File: config.mk
export PLATFORM = asap7
export DESIGN_NAME = pim_cmd_scheduler
export DESIGN_NICKNAME = d
export VERILOG_FILES = /design/src/rtl/pim_cmd_scheduler.sv
export SDC_FILE = /design/constraint.sdc
export NUM_CORES = 1
export LEC_CHECK = 0
export ABC_AREA = 1
export BUFFER_PORTS_ARGS = -buffer_cell BUFx2_ASAP7_75t_R
export CAP_MARGIN = 10
export CORE_ASPECT_RATIO = 1.1
export CORE_MARGIN = 1.2
export CORE_UTILIZATION = 50
export CORNER = WC
export CTS_CLUSTER_SIZE = 24
export DETAILED_ROUTE_END_ITERATION = 7
export PLACE_DENSITY = 0.72
export SETUP_SLACK_MARGIN = 20.0
export SKIP_LAST_GASP = 1
export SLEW_MARGIN = 20
export SYNTH_ARGS = -nofsm -noshare
export SYNTH_HDL_FRONTEND = slang
export SYNTH_SLANG_ARGS = --single-unit
File: constraint.sdc
# times in ps, capacitances in fF
create_clock -name clk -period 2210 [get_ports clk]
set_clock_uncertainty 5 [all_clocks]
set_input_delay 442 -clock clk [delete_from_list [all_inputs] [get_ports clk]]
set_output_delay 442 -clock clk [all_outputs]
set_load 0.5 [all_outputs]
File: src/rtl/pim_cmd_scheduler.sv
`timescale 1ns/1ps
// pim_cmd_scheduler
//   Host-side command scheduler for the PIM matrix-multiply memory. Matmul
//   commands (src1, src2, dst) are queued in a FIFO. They are issued to the
//   memory one at a time: the addresses are driven, start is pulsed once, and
//   the scheduler waits for mem_done before it issues the next command.
//   Completed commands are counted. A command that does not complete within
//   TIMEOUT_CYC cycles raises a sticky error flag.
// Ports
//   clk, rst            clock; asynchronous active-high reset
//   cmd_valid/ready     host command handshake (ready = FIFO not full)
//   cmd_src1/src2/dst   host command addresses
//   src1/src2/dst_addr  addresses of the issued command, held until the next issue
//   start               one-cycle issue pulse to the memory
//   mem_done            completion pulse from the memory; ignored outside WAIT
//   busy                FIFO non-empty or a command is in progress
//   cmd_count           completed-command counter, wraps at 2^16
//   err_timeout         sticky timeout flag
//   clear_err           synchronous clear of err_timeout
module pim_cmd_scheduler #(
    parameter int unsigned LEN         = 32,
    parameter int unsigned DEPTH       = 4,
    parameter int unsigned TIMEOUT_CYC = 4096
) (
    input  logic           clk,
    input  logic           rst,
    input  logic           cmd_valid,
    output logic           cmd_ready,
    input  logic [LEN-1:0] cmd_src1,
    input  logic [LEN-1:0] cmd_src2,
    input  logic [LEN-1:0] cmd_dst,
    output logic [LEN-1:0] src1_addr,
    output logic [LEN-1:0] src2_addr,
    output logic [LEN-1:0] dst_addr,
    output logic           start,
    input  logic           mem_done,
    output logic           busy,
    output logic [15:0]    cmd_count,
    output logic           err_timeout,
    input  logic           clear_err
);
    localparam int unsigned AW = (DEPTH > 1) ? $clog2(DEPTH) : 1;
    localparam int unsigned CW = $clog2(TIMEOUT_CYC + 1);
    localparam logic [AW:0]   OCC_FULL  = (AW+1)'(DEPTH);
    localparam logic [AW:0]   OCC_ONE   = (AW+1)'(1);
    localparam logic [AW-1:0] PTR_ONE   = AW'(1);
    localparam logic [CW-1:0] WAIT_LAST = CW'(TIMEOUT_CYC - 1);
    localparam logic [CW-1:0] CNT_ONE   = CW'(1);

    typedef enum logic [1:0] {IDLE, ISSUE, WAIT} state_t;
    state_t state, state_next;

    logic [LEN-1:0] fifo_src1 [DEPTH];
    logic [LEN-1:0] fifo_src2 [DEPTH];
    logic [LEN-1:0] fifo_dst  [DEPTH];
    logic [AW-1:0]  wr_ptr, rd_ptr;
    logic [AW:0]    occ, occ_next;
    logic [CW-1:0]  wait_cnt;
    logic           push, pop, done_hit, timeout_hit;

    assign push        = cmd_valid && cmd_ready;
    assign pop         = (state == ISSUE);
    assign done_hit    = (state == WAIT) && mem_done;
    // mem_done takes priority over a timeout on the same cycle
    assign timeout_hit = (state == WAIT) && !mem_done && (wait_cnt == WAIT_LAST);
    assign busy        = (occ != '0) || (state != IDLE);

    always_comb begin
        occ_next = occ;
        case ({push, pop})
            2'b10:   occ_next = occ + OCC_ONE;
            2'b01:   occ_next = occ - OCC_ONE;
            default: occ_next = occ;
        endcase
    end

    always_ff @(posedge clk) begin
        if (push) begin
            fifo_src1[wr_ptr] <= cmd_src1;
            fifo_src2[wr_ptr] <= cmd_src2;
            fifo_dst[wr_ptr]  <= cmd_dst;
        end
    end

    always_ff @(posedge clk or posedge rst) begin
        if (rst) begin
            wr_ptr    <= '0;
            rd_ptr    <= '0;
            occ       <= '0;
            cmd_ready <= 1'b0;
        end else begin
            if (push) wr_ptr <= wr_ptr + PTR_ONE;
            if (pop)  rd_ptr <= rd_ptr + PTR_ONE;
            occ       <= occ_next;
            // registered from next occupancy, so it always reflects the
            // occupancy currently held and a same-cycle pop cannot raise it
            cmd_ready <= (occ_next != OCC_FULL);
        end
    end

    always_ff @(posedge clk or posedge rst) begin
        if (rst) state <= IDLE;
        else     state <= state_next;
    end

    always_comb begin
        state_next = state;
        case (state)
            IDLE:    if (occ != '0) state_next = ISSUE;
            ISSUE:   state_next = WAIT;
            WAIT:    if (done_hit || timeout_hit) state_next = IDLE;
            default: state_next = IDLE;
        endcase
    end

    always_ff @(posedge clk or posedge rst) begin
        if (rst) begin
            start       <= 1'b0;
            src1_addr   <= '0;
            src2_addr   <= '0;
            dst_addr    <= '0;
            wait_cnt    <= '0;
            cmd_count   <= '0;
            err_timeout <= 1'b0;
        end else begin
            start <= pop;
            if (pop) begin
                src1_addr <= fifo_src1[rd_ptr];
                src2_addr <= fifo_src2[rd_ptr];
                dst_addr  <= fifo_dst[rd_ptr];
                wait_cnt  <= '0;
            end else if (state == WAIT && !done_hit && !timeout_hit) begin
                wait_cnt <= wait_cnt + CNT_ONE;
            end
            if (done_hit) cmd_count <= cmd_count + 16'd1;
            // a new timeout wins over clear_err in the same cycle
            if (timeout_hit)    err_timeout <= 1'b1;
            else if (clear_err) err_timeout <= 1'b0;
        end
    end
endmodule

==> flow_summary.yaml, run 1 <==
outcome:
  status: "completed"
global_routing:
  grt_usage: 0.0951
  grt_max_degree: 89
  grt_overflow_total: 0
  grt_pass1_vias: 19417
  grt_pass1_wl_um: 10000
setup_path:
  crit_type: "in2reg"
  reg2reg_from: "state[0]"
  arrival_ps: 1012
  cp-start-kind: "input port"
  cp.required_ps: 2329
  reg2reg_depth: 6
  path_max_fanout: 71
  critPathCaptureType: "flop"
  rrSetupSlack_ps: 1530
  worstReg2RegEnd: "src1_addr[25]"
die:
  dieWidth_um: 26.9
  io_pins: 217
  die-area_um2: 787
  core_area_um2: 652
  die-height_um: 29.3
  initial_core_util: 0.504
  num_rows: 99
routing:
  drtIter0Drc: 485
  drtAntennaViolNets: 0
  avgRoutedWirePerCell_um: 2.20
  wl_um: 6390
  drc: 0
  first_pass_iters: 4
  dr_total_vias: 20793
  vias_per_cell: 7.15
yosys:
  ys.flop_type: "DFFHQNx1"
  ys_seq_elements: 521
  synthCells: 2424
  synth_cell_types: 28
  synth_area_um2: 329
  ys_seq_area_frac: 0.498
  async_flop_share: 0.263
  synth_warnings: 1
  avgSynthCellArea_um2: 0.136
pwr:
  p_per_area_nw_per_um2: 3010
  max-vdd-ir-drop_uv: 1100
  p_leak_nw: 3810
  power_mw: 1.09
layout:
  postLayoutCoreUtil: 0.557
  syn_to_final_growth_pct: 10.4
  diodes: 0
  drive_gt1_frac: 0.156
  nets: 2788
clock_network:
  ctsResizeCount: 0
  htreeDepth: 1
  cts_sinks: 521
  clk_pin_slew_worst_paths_ps: 24
  cts.path.max_buffers: 3
  cts-root-buf: "BUFx8"
  insertion_delay_ps: 145
  numCtsBuffers: 28
  cts_setup_buffers: 0
  cts_tree: "done"
  hold_buffers: 0
timing:
  slew_headroom: 0.233
  rsz0062_at_grt: "false"
  finalSetupTns_ps: 0
  tightest_slew_ps: 246
  setup_viol: 0
  fmax_ghz: 1.12
  slew_viol_final: 0
  fin_crit_sh: 0.404
  hold_viol: 0
  min_period_ps: 893
placed_design:
  place.gp.congestion: 0.548
  numPortBuffers: 216
  place_hpwl_um: 3970
min_path:
  holdPathStages: 1
  hold_path_class: "reg2reg"
  hp-start: "dst_addr[16]"
  hold_path_end: "dst_addr[16]"
job:
  maxCapViolations: 0
worst max-delay path, stage by stage:
cell    delay (ps)
BUFx2           25
INVx1           20
NOR2x2          28
AND3x1         101
BUFx5          142
BUFx2          145
NOR2x1          43
AO21x1          41
cells by family (layout without fill, tap and decap cells):
logic type / Yosys count / count (layout) / share of synthesized area
AND/OR/NAND/NOR: 742 / 742 / 0.202
flip-flops: 521 / 521 / 0.498
other: 1 / 137 / 0.000133
AO/OA/AOI/OAI: 728 / 728 / 0.216
buffers and inverters: 412 / 561 / 0.0733
XOR/XNOR: 20 / 20 / 0.00975
flip-flops by register name, indices dropped and copies added, names as in the netlist:
register / cells
fifo_dst: 128
start: 1
fifo_src1: 128
err_timeout: 1
cmd_count: 16
fifo_src2: 128
cmd_ready: 1
rd_ptr: 2
wait_cnt: 13
state: 2
src2_addr: 32
src1_addr: 32
wr_ptr: 2
dst_addr: 32
occ: 3
per-stage QoR:
stage | hold slack [ps] | worst slack, ps | area [µm²] | instances
3_3_place_gp | 77.6 | 1185 | 346 | 2839
4_1_cts | 78.2 | 1326 | 359 | 2893
3_5_place_dp | 78.0 | 1186 | 346 | 2841
6_report | 77.3 | 1317 | 363 | 2907
5_1_grt | 80.5 | 1307 | 363 | 2907
2_1_floorplan | 74.1 | 1110 | 335 | 2560
metal layers:
layer | up-vias | GRT usage | wire [µm]
M1 | 8197 | - | -
M2 | 11387 | 0.229 | 2570
M3 | 1047 | 0.193 | 3010
M4 | 162 | 0.0227 | 595
M5 | 0 | 0.0215 | 216
M6 | 0 | 0 | 0
M7 | - | 0 | 0
worst max path at each step:
stage | startpoint | to | slack (ps) | cells past startpoint
after detailed placement | cmd_valid | fifo_src1[1][5] | 1186 | 8
after CTS | cmd_valid | fifo_src1[1][5] | 1326 | 8
final | cmd_valid | fifo_src1[1][5] | 1317 | 8
after global placement | cmd_valid | fifo_src1[1][13] | 1185 | 8
after global routing | cmd_valid | fifo_src1[1][13] | 1307 | 8
after floorplan | rst | cmd_count[0] | 1110 | 1
layout make-up:
type,instances,area [µm²]
repair buffers,258,22.9
fillers,3243,289
multi-input cells,1490,141
inverters,251,11.1
well taps,198,5.77
clock inverters,10,0.773
flip-flops and latches,521,164
tie cells,137,5.99
clock buffers,42,11.8
synthesized netlist by cell type (2+ instances only):
cell / number / area, µm²
OA21x2: 47 / 4.80
NAND3x2: 2 / 0.583
DFFASRHQNx1: 137 / 51.9
AOI211x1: 2 / 0.350
BUFx3: 29 / 2.54
NAND3x1: 9 / 1.44
OAI21x1: 22 / 2.57
NOR3x1: 2 / 0.321
BUFx2: 113 / 8.24
DFFHQNx1: 384 / 112
INVx1: 249 / 10.9
BUFx4f: 16 / 1.87
AO221x1: 87 / 12.7
NAND2x1: 31 / 2.71
AOI21x1: 30 / 3.50
XOR2x2: 20 / 3.21
NOR2x1: 646 / 56.5
OR3x1: 2 / 0.175
AND3x1: 10 / 0.875
AND2x2: 34 / 2.97
NOR2x2: 5 / 0.729
AO21x1: 539 / 47.2
BUFx6f: 3 / 0.437
cell usage in the layout, fill, tap and decap left out, types with 12 or more instances in the layout:
cell / count
BUFx2: 221
XOR2x2: 20
NOR2x1: 646
BUFx16f: 32
AO21x1: 539
OA21x2: 47
INVx1: 247
BUFx5: 12
AOI21x1: 30
OAI21x1: 22
AND2x2: 34
DFFHQNx1: 384
NAND2x1: 31
AO221x1: 87
DFFASRHQNx1: 137
TIEHIx1: 137
power by group:
part	internal [mW]	switching, mW
logic	0.231	0.210
registers	0.405	0.0775
clock network	0.0907	0.0753
Power figures use the tool's default switching activity.
==> inputs of run 2 (changes only) <==
- ABC_AREA: 1 -> 0
- clock period: 2210 -> 856 ps (I/O delays scaled with it)
==> run 2 against run 1 <==
Effect of this change: synthesized area fell by 2.7%; via count down 2.2%; die area is 2.4% lower; design area is 2.4% lower; power grew to 2.5 times the previous value; largest power group unchanged; highest routed layer unchanged.
==> flow_summary.yaml, run 2 <==
outcome:
  status: "completed"
yosys:
  synth_area_um2: 320
  synth_cell_types: 37
  netlist_top_cells_area: "DFFHQNx1, DFFASRHQNx1, AO21x1, NOR2x1, AO221x1"
  ys_seq_elements: 521
  synth_area_leader_cell: "DFFHQNx1"
  avgSynthCellArea_um2: 0.140
  synth_top_area_share: 0.350
  async_flop_share: 0.263
  synth_commonest_cells: "AO21x1, NOR2x1, DFFHQNx1"
  ys_seq_area_frac: 0.512
  yosysMostFrequentCell: "AO21x1"
  synthCells: 2293
  ys.flop_type: "DFFHQNx1"
  synth_warnings: 1
clock_network:
  htreeDepth: 1
  cts_setup_buffers: 0
  numCtsBuffers: 29
  clk_pin_slew_worst_paths_ps: 26
  hold_buffers: 0
  cts-root-buf: "BUFx8"
  cts_tree: "done"
  ctsResizeCount: 0
  insertion_delay_ps: 145
  cts.path.max_buffers: 3
  cts_sinks: 521
job:
  maxCapViolations: 0
timing:
  slew_viol_final: 0
  setup_viol: 0
  hold_viol: 0
  fin_crit_sh: 0.667
  fmax_ghz: 1.75
  slew_headroom: 0.178
  tightest_slew_ps: 263
  finalSetupTns_ps: 0
  rsz0062_at_grt: "false"
  min_period_ps: 571
setup_path:
  cp-start-kind: "flop"
  path_buf_inv: 1
  crit_type: "reg2reg"
  arrival_ps: 668
  path_cells: "AND3x1 > BUFx5 > OA211x2 > AO221x1"
  cp_top_family: "flip-flops"
  path_max_fanout: 59
  reg2reg_from: "rd_ptr[0]"
  max_stage_delay_ps: 177
  worstReg2RegEnd: "src1_addr[27]"
  rrSetupSlack_ps: 285
  slowest_stage: "DFFASRHQNx1"
  cp.required_ps: 953
  reg2reg_depth: 4
  critPathCaptureType: "flop"
pwr:
  power_mw: 2.79
  max-vdd-ir-drop_uv: 2800
  p_leak_nw: 3700
  p_per_area_nw_per_um2: 7860
routing:
  dr_wl_m3_um: 2960
  first_pass_iters: 4
  wl_um: 6260
  avgRoutedWirePerCell_um: 2.25
  drc: 0
  drtIter0Drc: 547
  dr_wl_m4_um: 636
  vias_per_cell: 7.32
  wl_m2_um: 2420
  drtAntennaViolNets: 0
  dr_total_vias: 20339
global_routing:
  grt_usage: 0.0968
  grt_pass1_vias: 18936
  grt_max_degree: 83
  grt_pass1_wl_um: 9870
  grt_overflow_total: 0
placed_design:
  place_hpwl_um: 3950
  dpl.cell_count: 2716
  place.gp.congestion: 0.550
  numPortBuffers: 216
layout:
  top_regs: "fifo_dst x128, fifo_src1 x128, fifo_src2 x128"
  instances_no_fill: 2777
  final_common_cell: "AO21x1"
  syn_to_final_growth_pct: 10.7
  nets: 2662
  drive_gt1_frac: 0.223
  diodes: 0
  mostFrequentLayoutCells: "AO21x1, NOR2x1, DFFHQNx1, INVx1, BUFx2"
die:
  die-area_um2: 768
  die-height_um: 28.9
  core_area_um2: 631
  initial_core_util: 0.508
  num_rows: 97
  dieWidth_um: 26.5
  io_pins: 217
min_path:
  holdPathStages: 2
  hold_path_end: "err_timeout"
  hold_path_class: "in2reg"
  hp-start: "clear_err"
==> run 2: cell count changes after synthesis, moves of 27 or more <==
cell / before / now
OA21x2: 47 / 5
AOI21x1: 30 / 96
BUFx2: 113 / 159
AO21x1: 539 / 395
NAND2x1: 31 / 99
AND2x2: 34 / 106
BUFx3: 29 / 2
NOR2x1: 646 / 394
OA211x2: 0 / 107
==> run 2: area by class of cell <==
class / count / area (µm²)
clock buffers: 43 / 11.3
clock inverters: 10 / 0.948
fillers: 3069 / 276
inverters: 239 / 10.6
multi-input cells: 1369 / 134
flip-flops and latches: 521 / 164
well taps: 194 / 5.66
tie cells: 137 / 5.99
repair buffers: 264 / 22.5
==> run 2: worst reg2reg max path: stages, from the launching register on <==
cell and delay (ps):
DFFASRHQNx1 177, AND3x1 115, BUFx5 115, OA211x2 85
AO221x1 31
==> run 2: how the worst max path moves through the flow <==
stage / cells past startpoint / start / endpoint / slack (ps)
after floorplan: 1 / rst / cmd_count[0] / 27
after global placement: 6 / cmd_valid / fifo_dst[0][17] / 253
after detailed placement: 7 / cmd_valid / fifo_dst[2][21] / 280
after CTS: 3 / state[1] / busy / 287
after global routing: 4 / rd_ptr[0] / src1_addr[26] / 263
final: 4 / rd_ptr[0] / src1_addr[27] / 285
==> run 2: routing by layer <==
| layer | GRT usage | share of wire | up-vias |
|---|---|---|---|
| M7 | 0 | 0 | - |
| M6 | 0 | 0 | 0 |
| M5 | 0.0239 | 0.038 | 0 |
| M4 | 0.0231 | 0.10 | 178 |
| M3 | 0.195 | 0.47 | 1072 |
| M2 | 0.231 | 0.39 | 11153 |
| M1 | - | - | 7936 |
==> run 2: through the flow <==
step / setup slack [ps] / util / hold slack (ps) / cell area (µm²)
5_1_grt: 263 / 0.562 / 19.3 / 355
6_report: 285 / 0.562 / 30.1 / 355
4_1_cts: 287 / 0.558 / 22.1 / 352
3_5_place_dp: 280 / 0.539 / 78.4 / 340
2_1_floorplan: 27.2 / - / 73.8 / 326
3_3_place_gp: 253 / 0.538 / 77.0 / 339
==> run 2: kinds of logic (layout without fill, tap and decap cells) <==
kind of cell              after synthesis  in the layout  synth area share
and+or+nand+nor                       642            642             0.177
other                                   1            137          0.000137
xor gates and xnor gates               25             25            0.0126
buffers and inverters                 402            556            0.0704
AOI/OAI and AO/OA                     702            702             0.228
DFF                                   521            521             0.512
==> run 2: where the power goes <==
part | total, mW | switching (mW) | internal [mW]
sequential | 1.25 | 0.185 | 1.06
clock | 0.418 | 0.195 | 0.222
combinational | 1.12 | 0.530 | 0.592
total | 2.79 | 0.910 | 1.87
==> inputs of run 3 (changes only) <==
- clock period: 856 -> 540 ps (I/O delays scaled with it)
==> run 3 against run 2 <==
Effect of this change: die area stayed put; highest routed layer unchanged; non-clock buffer count is 109 higher; first-iteration DRC count is 4.2% lower; global-route usage hardly changed; largest power group unchanged.
==> flow_summary.yaml, run 3 (synthesis gave the netlist of run 2 again) <==
clock_network:
  clk_pin_slew_worst_paths_ps: 25
  cts_sinks: 521
  cts_setup_buffers: 0
  htreeDepth: 1
  insertion_delay_ps: 143
  numCtsBuffers: 29
  hold_buffers: 97
  cts_tree: "done"
  cts-root-buf: "BUFx8"
  ctsResizeCount: 0
  cts.path.max_buffers: 3
setup_path:
  path_buf_inv: 2
  critPathCaptureType: "primary output"
  path_cells: "AND4x1 > INVx1 > BUFx2"
  cp-start-kind: "flop"
  crit_type: "reg2out"
  arrival_ps: 384
  max_stage_delay_ps: 129
  slowest_stage: "DFFASRHQNx1"
  path_max_fanout: 8
  cp_top_family: "flip-flops"
  cp.required_ps: 427
die:
  die-height_um: 28.9
  initial_core_util: 0.508
  io_pins: 217
  die-area_um2: 768
  dieWidth_um: 26.5
  core_area_um2: 631
  num_rows: 97
job:
  maxCapViolations: 0
outcome:
  status: "completed"
layout:
  drive_gt1_frac: 0.254
  final_common_cell: "AO21x1"
  top_regs: "fifo_dst x128, fifo_src1 x128, fifo_src2 x128"
  instances_no_fill: 2886
  seq_area_um2: 164
  mostFrequentLayoutCells: "AO21x1, NOR2x1, DFFHQNx1, BUFx2, INVx1"
  syn_to_final_growth_pct: 13.1
  nets: 2771
  multi_input_area_um2: 134
  fillCellCount: 3098
  diodes: 0
  final_area_um2: 362
routing:
  drtIter0Drc: 524
  drtAntennaViolNets: 0
  drc: 0
  avgRoutedWirePerCell_um: 2.17
  vias_per_cell: 7.22
  first_pass_iters: 4
  dr_total_vias: 20837
  wl_um: 6270
placed_design:
  numPortBuffers: 216
  place.gp.congestion: 0.562
  place_hpwl_um: 4060
  post_dp_cell_area_um2: 342
  dpl_worst_slack_ps: 52.9
  dpl.cell_count: 2735
global_routing:
  grt_pass1_vias: 19319
  grt_usage: 0.0964
  grt_overflow_total: 0
  grt_max_degree: 72
  grt_pass1_wl_um: 9880
timing:
  fmax_ghz: 2.01
  layout_setup_ws_ps: 43.3
  fin_crit_sh: 0.920
  setup_viol: 0
  finalSetupTns_ps: 0
  tightest_slew_ps: 235
  rsz0062_at_grt: "false"
  hold_viol: 0
  slew_viol_final: 0
  slew_headroom: 0.266
  min_period_ps: 497
pwr:
  max-vdd-ir-drop_uv: 4370
  p_leak_nw: 3790
  p_per_area_nw_per_um2: 12200
min_path:
  hold_path_class: "in2async"
## run 3: changes by cell type in the layout (fill, tap and decap cells not counted), sizes merged
| cell | change |
|---|---|
| BUF | +108 |
| CKINVDC | +1 |
## run 3: worst reg2reg max path: cells and delay by family, from the launching register on
kind	cells	stage delay [ps]
compound gates	2	45
buf+inv	1	14
flops	1	117
simple gates	4	284
## run 3: power by group
| group | switching (mW) | internal, mW | leakage [nW] |
|---|---|---|---|
| clock network | 0.309 | 0.367 | 267 |
| registers | 0.288 | 1.68 | 1480 |
| logic | 0.848 | 0.936 | 2040 |
## run 3: worst paths after layout
kind | start | endpoint | slack, ps | depth (start not counted)
max in group asynchronous | rst | src2_addr[28] | 347 | 3
worst min-delay path | rst | cmd_count[6] | 5 | 2
min in group clk | clear_err | err_timeout | 15 | 4
worst max register to register | wait_cnt[8] | wait_cnt[9] | 49 | 7
worst max-delay path | state[1] | busy | 43 | 3
worst min register to register | dst_addr[15] | dst_addr[15] | 78 | 1
## run 3: final cells by class
class,count,area share
tap,194,0.0156
clock inverter,11,0.00306
timing repair buffer,373,0.0810
clock buffer,42,0.0323
sequential,521,0.453
inverter,239,0.0294
tie,137,0.0166
multi-input combinational,1369,0.369
## run 3: layer usage
layer	routed length (µm)	GRT usage
M7	0	0
M6	0	0
M5	167	0.0171
M4	570	0.0180
M3	3100	0.204
M2	2430	0.229
## run 3: metrics by stage
step	util	hold slack (ps)	total power [mW]
2_1_floorplan	-	73.8	3.48
3_3_place_gp	0.542	77.7	3.74
3_5_place_dp	0.542	78.8	3.77
4_1_cts	0.574	0.418	4.45
5_1_grt	0.574	1.02	4.60
6_report	0.574	5.25	4.43
